**src/rtl/pipeline_hazard_ctrl.sv**
```systemverilog
// Hazard controller for a 5-stage in-order pipeline: load-use interlock,
// EX/MEM operand forwarding selects and branch-redirect flushing.
module pipeline_hazard_ctrl #(
    parameter int REDIRECT_CYCLES = 2,
    parameter int CNT_W           = 16
) (
    input  logic             clk,
    input  logic             reset,
    input  logic             i_dec_valid,
    input  logic [4:0]       i_dec_rs1,
    input  logic [4:0]       i_dec_rs2,
    input  logic             i_dec_uses_rs1,
    input  logic             i_dec_uses_rs2,
    input  logic [4:0]       i_dec_rd,
    input  logic             i_dec_reg_wr_en,
    input  logic             i_dec_is_load,
    input  logic             i_ex_redirect,
    output logic             o_stall_fetch,
    output logic             o_stall_decode,
    output logic             o_flush_decode,
    output logic             o_flush_execute,
    output logic [1:0]       o_fwd_a_sel,
    output logic [1:0]       o_fwd_b_sel,
    output logic [1:0]       o_state,
    output logic [CNT_W-1:0] o_stall_cnt,
    output logic [CNT_W-1:0] o_flush_cnt
);

    typedef enum logic [1:0] {
        ST_RUN      = 2'b00,
        ST_LU_STALL = 2'b01,
        ST_REDIRECT = 2'b10
    } state_t;

    typedef struct packed {
        logic       valid;
        logic [4:0] rd;
        logic       wr_en;
        logic       is_load;
    } slot_t;

    localparam logic [2:0] REDIRECT_RELOAD = 3'(REDIRECT_CYCLES - 1);

    function automatic logic slot_match(input slot_t s, input logic [4:0] r);
        return s.valid && s.wr_en && (s.rd == r) && (r != 5'd0);
    endfunction

    state_t           state_reg, state_next;
    logic [2:0]       rcnt_reg, rcnt_next;
    // The instruction leaving MEM retires through a write-through register
    // file, so its identity is never consulted and only EX/MEM are stored.
    slot_t            ex_reg, mem_reg;
    logic [CNT_W-1:0] stall_cnt_reg, flush_cnt_reg;
    logic             hazard, stall, flush_dec, ex_bubble;

    assign hazard = i_dec_valid && ex_reg.is_load &&
                    ((i_dec_uses_rs1 && slot_match(ex_reg, i_dec_rs1)) ||
                     (i_dec_uses_rs2 && slot_match(ex_reg, i_dec_rs2)));

    always_comb begin
        state_next = state_reg;
        rcnt_next  = rcnt_reg;
        stall      = 1'b0;
        flush_dec  = 1'b0;
        if (i_ex_redirect) begin
            flush_dec  = 1'b1;
            rcnt_next  = REDIRECT_RELOAD;
            state_next = ST_REDIRECT;
        end else begin
            case (state_reg)
                ST_RUN: begin
                    if (hazard) begin
                        stall      = 1'b1;
                        state_next = ST_LU_STALL;
                    end
                end
                ST_LU_STALL: begin
                    state_next = ST_RUN;
                end
                ST_REDIRECT: begin
                    if (rcnt_reg != 3'd0) begin
                        flush_dec = 1'b1;
                        rcnt_next = rcnt_reg - 3'd1;
                        if (rcnt_reg == 3'd1) begin
                            state_next = ST_RUN;
                        end
                    end else begin
                        state_next = ST_RUN;
                        if (hazard) begin
                            stall      = 1'b1;
                            state_next = ST_LU_STALL;
                        end
                    end
                end
                default: begin
                    state_next = ST_RUN;
                end
            endcase
        end
    end

    assign ex_bubble = stall || flush_dec || !i_dec_valid;

    always_ff @(posedge clk) begin
        if (reset) begin
            state_reg     <= ST_RUN;
            rcnt_reg      <= 3'd0;
            ex_reg        <= '0;
            mem_reg       <= '0;
            stall_cnt_reg <= '0;
            flush_cnt_reg <= '0;
        end else begin
            state_reg <= state_next;
            rcnt_reg  <= rcnt_next;
            mem_reg   <= ex_reg;
            ex_reg    <= ex_bubble ? slot_t'('0)
                                   : slot_t'{1'b1, i_dec_rd, i_dec_reg_wr_en, i_dec_is_load};
            if (stall && (stall_cnt_reg != '1)) begin
                stall_cnt_reg <= stall_cnt_reg + CNT_W'(1);
            end
            if (i_ex_redirect && (flush_cnt_reg != '1)) begin
                flush_cnt_reg <= flush_cnt_reg + CNT_W'(1);
            end
        end
    end

    // One forwarding mux per operand; a producing load in EX is never a
    // forward source because the interlock has already bubbled the consumer.
    genvar gi;
    generate
        for (gi = 0; gi < 2; gi++) begin : g_fwd
            logic [4:0] rs;
            logic       use_rs;
            logic [1:0] sel_next, sel_reg;

            assign rs     = (gi == 0) ? i_dec_rs1 : i_dec_rs2;
            assign use_rs = (gi == 0) ? i_dec_uses_rs1 : i_dec_uses_rs2;

            always_comb begin
                sel_next = 2'b00;
                if (!ex_bubble && use_rs) begin
                    if (slot_match(ex_reg, rs) && !ex_reg.is_load) begin
                        sel_next = 2'b01;
                    end else if (slot_match(mem_reg, rs)) begin
                        sel_next = 2'b10;
                    end
                end
            end

            always_ff @(posedge clk) begin
                if (reset) begin
                    sel_reg <= 2'b00;
                end else begin
                    sel_reg <= sel_next;
                end
            end
        end
    endgenerate

    assign o_stall_fetch   = stall && !reset;
    assign o_stall_decode  = stall && !reset;
    assign o_flush_decode  = flush_dec && !reset;
    assign o_flush_execute = i_ex_redirect && !reset;
    assign o_fwd_a_sel     = g_fwd[0].sel_reg;
    assign o_fwd_b_sel     = g_fwd[1].sel_reg;
    assign o_state         = state_reg;
    assign o_stall_cnt     = stall_cnt_reg;
    assign o_flush_cnt     = flush_cnt_reg;

endmodule

```
**config.mk**
```make
export PLATFORM = asap7
export DESIGN_NAME = pipeline_hazard_ctrl
export DESIGN_NICKNAME = d
export VERILOG_FILES = /design/src/rtl/pipeline_hazard_ctrl.sv
export SDC_FILE = /design/constraint.sdc
export NUM_CORES = 1
export LEC_CHECK = 0
export ABC_AREA = 1
export ABC_CLOCK_PERIOD_IN_PS = 290
export BUFFER_PORTS_ARGS = -buffer_cell BUFx2_ASAP7_75t_R
export CAP_MARGIN = 20
export CORE_MARGIN = 2.5
export CORE_UTILIZATION = 39
export CORNER = BC
export CTS_CLUSTER_DIAMETER = 10
export DETAILED_ROUTE_END_ITERATION = 8
export PLACE_DENSITY = 0.61
export SLEW_MARGIN = 10
export SYNTH_ARGS = -nofsm -noshare
export SYNTH_HDL_FRONTEND = slang
export SYNTH_SLANG_ARGS = --single-unit
```
**constraint.sdc**
```tcl
# times in ps, capacitances in fF
create_clock -name clk -period 290 [get_ports clk]
set_input_delay 87 -clock clk [delete_from_list [all_inputs] [get_ports clk]]
set_output_delay 87 -clock clk [all_outputs]
set_load 0.5 [all_outputs]
```
# Yosys cells after proc, flatten, opt, wreduce, memory -nomap -nowiden
# Index checks and enable logic that the tools add are counted.
dict set report totals {
  ff_bits 56
  latchBits 0
  ramBits 0
  rom_bits 0
  inputBits 23
  output_inout_bits 42
  elab_cells 101
  n_memories 0
}
dict set report op_classes {
  add_sub_neg 3
  multipliers 0
  n_div 0
  n_lt_le_gt_ge 0
  eq_ne 12
  shift 0
  n_mux 21
  bitwise 2
  n_reduce_logical 46
}
# op count
set ops {}
lappend ops {{adder 16 x 1 -> 16 bit, second input constant} 2}
lappend ops {{inequality test 16 bit, second input constant} 2}
lappend ops {{logical AND 1 bit} 23}
lappend ops {{== test 5 bit} 4}
lappend ops {{two-way mux 1 bit} 12}
lappend ops {{two-way mux 2 bit} 6}
lappend ops {{nonzero test 5 bit} 2}
lappend ops {{two-way mux 8 bit} 1}
lappend ops {{AND reduction 2 bit} 4}
lappend ops {{OR reduction 2 bit} 4}
lappend ops {{inequality test 3 bit, second input constant} 2}
lappend ops {{OR reduction 3 bit} 2}
lappend ops {{zero test 1 bit} 4}
lappend ops {{inequality test 4 bit, second input constant} 1}
lappend ops {{case mux 2 bit (2 select lines)} 1}
lappend ops {{nonzero test 2 bit} 2}
lappend ops {{== test 3 x 1 -> 1 bit, second input constant} 1}
lappend ops {{logical OR 1 bit} 3}
lappend ops {{nonzero test 3 bit} 1}
lappend ops {{subtractor 3 x 1 -> 3 bit, second input constant} 1}
lappend ops {{== test 2 bit, second input constant} 1}
lappend ops {{zero test 2 bit} 1}
lappend ops {{inequality test 2 bit, second input constant} 1}
lappend ops {{NOT 1 bit} 2}
lappend ops {{case mux 1 bit (2 select lines)} 1}

# Logic depth before layout (Yosys ltp)
# Gate-level depths: netlist of the first run.
dict set report depth {
  ltp_word 16
  mapped_depth 14
  ltp_nobuf 12
}

# Worst setup path after synthesis of the first run
# OpenSTA, ideal clock, no wires.
dict set report synth_path {
  kind {input -> output}
  from {input port i_dec_rs2[2]}
  to {output port o_stall_fetch}
  arrival_time_ps 221.1
  t_required_ps 203.0
  slack_ps -18.1
  cell_stages 10
  n_path_buf 2
  cell_sequence {XNOR2x2 NOR2x1 NAND2x1 NOR2x1 NAND2x1 AOI21x1 NAND2x1 BUFx3 NOR2x1 BUFx2}
}
dict set report synth_between {
  elab_chain_len 11
  elab_cells_between_ends 12
  cone_classes {eq/ne (1); mux (4); reduce/logical (7)}
}
# item line_no
set synth_lines {}
lappend synth_lines {{start: declaration} 11} ;# input logic [4:0] i_dec_rs2,
lappend synth_lines {{== test 5 bit} 45} ;# return s.valid && s.wr_en && (s.rd == r) && (r != 5'd0);
lappend synth_lines {{logical AND 1 bit} 45}
lappend synth_lines {{logical AND 1 bit (*)} 45}
lappend synth_lines {{logical AND 1 bit (*)} 58} ;# (i_dec_uses_rs2 && slot_match(ex_reg, i_dec_rs2)));
lappend synth_lines {{logical OR 1 bit (*)} 57} ;# ((i_dec_uses_rs1 && slot_match(ex_reg, i_dec_rs1)) ||
lappend synth_lines {{logical AND 1 bit (*)} 56} ;# assign hazard = i_dec_valid && ex_reg.is_load &&
lappend synth_lines {{two-way mux 1 bit (*)} {72, 89}}
lappend synth_lines {{two-way mux 1 bit} 81} ;# if (rcnt_reg != 3'd0) begin
lappend synth_lines {{case mux 1 bit (2 select lines) (*)} 70} ;# case (state_reg)
lappend synth_lines {{two-way mux 1 bit (*)} 65} ;# if (i_ex_redirect) begin
lappend synth_lines {{logical AND 1 bit (*)} -}
lappend synth_lines {{end: declaration} 18} ;# output logic o_stall_fetch,
# Every way passes the cells marked *; elsewhere a longest branch is shown, timed or not.

# Worst setup path in the final report of the first run
dict set report layout_path {
  from {input port i_dec_rs2[2]}
  to {output port o_stall_decode}
}
dict set report layout_between {
  elab_chain_len 11
  elab_cells_between_ends 12
  cone_classes {eq/ne (1); mux (4); reduce/logical (7)}
}
# item line_no
set layout_lines {}
lappend layout_lines {{== test 5 bit} 45}
lappend layout_lines {{logical AND 1 bit} 45}
lappend layout_lines {{logical AND 1 bit (*)} 45}
lappend layout_lines {{logical AND 1 bit (*)} 58}
lappend layout_lines {{logical OR 1 bit (*)} 57}
lappend layout_lines {{logical AND 1 bit (*)} 56}
lappend layout_lines {{two-way mux 1 bit (*)} {72, 89}}
lappend layout_lines {{two-way mux 1 bit} 81}
lappend layout_lines {{case mux 1 bit (2 select lines) (*)} 70}
lappend layout_lines {{two-way mux 1 bit (*)} 65}
lappend layout_lines {{logical AND 1 bit (*)} 161} ;# assign o_stall_decode = stall && !reset;
lappend layout_lines {{end: declaration} 19} ;# output logic o_stall_decode,
# Marked as above.

==> results of run 1 <==
-- metal layers --
layer  routed length [um]  up-vias  global-route usage
M7                      0        -                   0
M6                      0        0                   0
M5                     50        0              0.0167
M4                     84       49              0.0221
M3                    432      134              0.0847
M2                    372     1633              0.0930
M1                      -     1345                   -
-- repair_timing --
action | CTS | global route
hold endpoints to repair | 0 | 0
setup endpoints to repair | 2 | 2
setup buffers | 5 | 0
resized for setup | 2 | 0
-- worst max-delay path by stage --
stage / from / to / slack (ps) / depth (start not counted)
after floorplan: i_dec_rs2[2] / o_stall_fetch / -18 / 10
after global placement: i_dec_rs2[3] / o_stall_decode / -23 / 10
after detailed placement: i_dec_rs2[2] / o_stall_fetch / -25 / 10
after CTS: ex_reg[6]$_SDFF_PP0_ / o_stall_fetch / -22 / 10
after global routing: ex_reg[6]$_SDFF_PP0_ / o_stall_decode / -33 / 10
final: i_dec_rs2[2] / o_stall_decode / -20 / 10
-- power by group --
part           leakage, nW  internal (mW)  switching (mW)
Sequential            9.30          0.293         0.00373
Combinational         26.2         0.0306          0.0323
Clock                 1.38          0.136           0.103
-- cells in the final DEF, fill, tap and decap left out, drive strengths merged, types with 6 or more instances in the layout --
master   n
DFFHQN  56
BUF     95
INV     58
OAI21   16
AND3    20
XOR2    26
AND2     7
NOR3     6
NAND2   60
NAND3    7
NOR2    52
AOI21   32
-- through the flow --
step | cell area (um^2) | util
3_5_place_dp | 55.7 | 0.468
5_1_grt | 57.6 | 0.484
6_report | 57.6 | 0.484
3_3_place_gp | 55.7 | 0.468
2_1_floorplan | 48.0 | -
4_1_cts | 57.6 | 0.484
-- logic make-up (layout without fill, tap and decap cells) --
group,Yosys count,count (layout),synth area share
compound gates,59,59,0.141
simple gates,165,165,0.337
flops,56,56,0.340
buf+inv,70,153,0.0814
xor+xnor,30,30,0.100
-- cell type report --
class                   count  area, um^2  share of cell area
well taps                  80        2.33              0.0405
clock inverters             1       0.102             0.00177
repair buffers             88        6.94               0.120
flip-flops and latches     56        16.4               0.284
clock buffers               7        1.39              0.0240
inverters                  57        2.76              0.0478
multi-input cells         254        27.7               0.482
-- worst max-delay path, cell delays in order --
cell and delay (ps):
BUFx2 14, XNOR2x2 22, NOR2x1 9, NAND2x1 12, NOR2x1 12, NAND2x1 12, AOI21x1 11, NAND2x1 13
NOR2x1 11, BUFx2 18
==> flow_summary.ini, run 1 <==
[synth]
synth_common_cells = DFFHQNx1, NAND2x1, NOR2x1, INVx1, AOI21x1
synth_cell_types = 30
ys_seq_elements = 56
synth_area_leaders = DFFHQNx1, NAND2x1, NOR2x1
syn_avg_cell_area_um2 = 0.126
syn_nets = 403
synth_top_area_frac = 0.340
async_reset_ff_frac = 0
synthCells = 380
yosys_warnings = 1
ys_seq_area_frac = 0.340
synth_top_cell_by_area = DFFHQNx1
synthesis.area_um2 = 48.0
synthFlopType = DFFHQNx1

[power]
powerDensity_mw_per_mm2 = 10400
peakVddDrop_mv = 4.58
power.total_mw = 0.599
p_leak_nw = 36.9

[floorplanning]
die_h_um = 16.1
initial_utilization = 0.403
core_area_um2 = 119
rows = 40
die_w_um = 16.1
io_pins = 65
die_area_um2 = 259

[flow_run]
maxCapViolCount = 0

[drt]
drtAntennaViolNets = 0
first_iter_violations = 60
wirelength_um = 941
num_vias = 3161
drc_errors = 0
firstDrtPassIters = 2
viasPerCell = 5.82
routedWlPerCell_um = 1.73

[sta]
worst_slack_ps = -19.7
fmax_mhz = 3230
rsz0062_at_grt = yes
period_share = 1.07
tns_ps = -39.3
slew_headroom = 0.723
finClkSkew_ps = 4.73
hold_viol_final = 0
fin_crit_ps = 310
tightest_slew_ps = 88.8
slew_viol_final = 0
finalSetupViolCount = 2
whs_ps = 37.4

[place]
pre_cts_slack_ps = -24.6
post-place-cells = 530
gp_congestion = 0.530
place_hpwl_um = 778
port_buffers = 64

[clocking]
ctsHoldBuffers = 0
cts_made_buffers = 5
root_buffer = BUFx4
cts_num_sinks = 56
clk_pin_slew_ps = 24
clk_latency_ps = 47
htreeDepth = 2
clockBufferDepth = 2
cts_tree = built

[critical_path]
crit_arrival_ps = 223
ff2ff_path_depth = 11
end_kind = primary output
critPathKind = input pin to primary output
rrSetupSlack_ps = 38
cp-start-kind = input pin
rr_endpoint = o_flush_cnt[8]$_SDFFE_PP0P_
cp.required_ps = 203
crit-reg2reg-launch = o_flush_cnt[1]$_SDFFE_PP0P_
crit_fanout = 3

[global_route]
grt_max_degree = 19
grt_pass1_vias = 3117
grt_pass1_wl_mm = 1.51
grt-ovfl-total = 0
grt_usage = 0.0444

[hold_path]
min_path_type = register to register
hold_start = o_flush_cnt[7]$_SDFFE_PP0P_
whs_path_depth = 1
holdPathEnd = o_flush_cnt[7]$_SDFFE_PP0P_

[outcome]
status = finished with violations
violations = negative setup slack

[final_layout]
layout.cells.non_filler = 543
drive_above_1_share = 0.363
fill_cells = 662
final_nets = 485
insertedDiodeCount = 0
syn2layout_area_growth_pct = 20.1
Note: power is estimated with default switching activity, not from simulation.
==> run 2: changes to the inputs <==
- ABC_CLOCK_PERIOD_IN_PS: 290 -> 280
- clock period: 290 -> 280 ps (I/O delays scaled with it)
==> run 2 against run 1 <==
Effect of this change:
- the flow still finishes with violations (negative setup slack)
- critical path type unchanged
- first-iteration DRC count is 27% lower
- final cell count is 0.74% higher
- combinational power is 5.4% higher
- sequential cell count stayed put
- non-clock buffer count is 4 higher
- count of clock-buffer cells in the layout stayed put
- via count is 0.54% lower
- critical endpoint unchanged
- sequential share of layout area is 0.21 points lower
- final area is 0.66% higher
==> flow_summary.ini, run 2 (synthesis results as in run 1) <==
[outcome]
status = finished with violations
violations = negative setup slack

[floorplanning]
io_pins = 65
die_w_um = 16.1
core_area_um2 = 119
die_area_um2 = 259
initial_utilization = 0.403
die_h_um = 16.1
rows = 40

[final_layout]
layout_commonest_cell = BUFx2
final_cell_mix = BUFx2, NAND2x1, DFFHQNx1, NOR2x1, INVx1
drive_above_1_share = 0.366
insertedDiodeCount = 0
utilization = 0.488
syn2layout_area_growth_pct = 20.9
fill_cells = 617
final_nets = 489

[critical_path]
crit-reg2reg-launch = o_flush_cnt[1]$_SDFFE_PP0P_
crit_arrival_ps = 218
end_kind = primary output
cp-start-kind = input pin
worstSetupStartpoint = i_dec_rs2[3]
cp.required_ps = 196
crit_fanout = 3
critPathKind = input pin to primary output

[sta]
slew_viol_final = 0
period_share = 1.08
slew_headroom = 0.704
tightest_slew_ps = 94.8
finClkSkew_ps = 3.59
rsz0062_at_grt = yes
fin_crit_ps = 302
worst_slack_ps = -21.6
hold_viol_final = 0
fmax_mhz = 3320
finalSetupViolCount = 2

[clocking]
cts_made_buffers = 5
htreeDepth = 2
clk_pin_slew_ps = 24
clockBufferDepth = 2
cts_num_sinks = 56
root_buffer = BUFx4
clk_latency_ps = 46
cts_tree = built
ctsHoldBuffers = 0

[global_route]
grt_usage = 0.0446
grt_pass1_wl_mm = 1.51
grt-ovfl-total = 0
grt_max_degree = 19
grt_pass1_vias = 3119

[power]
power_switching_mw = 0.144
internal_power_mw = 0.477
peakVddDrop_mv = 5.18
powerDensity_mw_per_mm2 = 10700
power_switching_share = 0.232
p_leak_nw = 37.4
pwr-share-clk = 0.399
pwr-share-seq = 0.494
p_comb_frac = 0.107

[place]
place_hpwl_um = 785
port_buffers = 64
gp_congestion = 0.521
pre_cts_slack_ps = -29.0

[drt]
firstDrtPassIters = 3
drc_errors = 0
num_vias = 3144
viasPerCell = 5.75
drtAntennaViolNets = 0
wirelength_um = 942
first_iter_violations = 44
routedWlPerCell_um = 1.72

[hold_path]
hold_start = o_flush_cnt[7]$_SDFFE_PP0P_
min_path_type = register to register

[flow_run]
maxCapViolCount = 0
==> run 2: path summary, 6_finish.rpt <==
path | endpoint | slack [ps] | cells past startpoint
worst min register to register | o_flush_cnt[7]$_SDFFE_PP0P_ | 38 | 1
worst max-delay path | o_stall_decode | -22 | 10
worst min-delay path | o_flush_cnt[7]$_SDFFE_PP0P_ | 38 | 1
worst max register to register | o_flush_cnt[11]$_SDFFE_PP0P_ | 25 | 11
==> run 2: through the flow <==
stage / cell area [um^2] / power, mW / std cells / TNS (ps) / hold slack [ps]
after floorplan: 48.0 / 0.363 / 380 / -29.0 / 35.2
after global placement: 55.9 / 0.385 / 533 / -254 / 36.1
after detailed placement: 55.9 / 0.385 / 533 / -311 / 36.2
after CTS: 57.7 / 0.625 / 544 / -56.0 / 37.3
after global routing: 58.0 / 0.637 / 547 / -66.3 / 39.8
final: 58.0 / 0.621 / 547 / -43.2 / 37.5
==> run 2: power groups by stage <==
stage | logic [mW] | clock network [mW] | registers, mW
after floorplan | 0.0433 | 0 | 0.319
after global placement | 0.0655 | 0 | 0.319
after detailed placement | 0.0658 | 0 | 0.319
after CTS | 0.0668 | 0.252 | 0.307
after global routing | 0.0695 | 0.260 | 0.307
final | 0.0664 | 0.248 | 0.307
==> run 2: routing by layer <==
metal	part of all wire	track usage	wire, um
M7	0	0	0
M6	0	0	0
M5	0.051	0.0161	48
M4	0.084	0.0227	79
M3	0.47	0.0861	443
M2	0.39	0.0923	372
==> run 2: critical path: stages <==
cell and delay, ps:
BUFx2 15, XNOR2x2 23, NOR2x1 8, NAND2x1 9, NOR2x1 12, NAND2x1 12, AOI21x1 11, NAND2x1 13
NOR2x1 12, BUFx3 17
==> run 2: area by class of cell <==
type	count	area [um^2]	share of cell area
tap	80	2.33	0.0402
clock inverter	1	0.102	0.00176
multi-input combinational	254	27.7	0.478
clock buffer	7	1.39	0.0239
inverter	57	2.76	0.0475
sequential	56	16.3	0.282
timing repair buffer	92	7.33	0.126
==> run 2: what timing repair did <==
item,CTS,global route
endpoints found under the setup margin,2,2
pin swaps,4,0
setup buffers,3,3
resized for setup,4,0
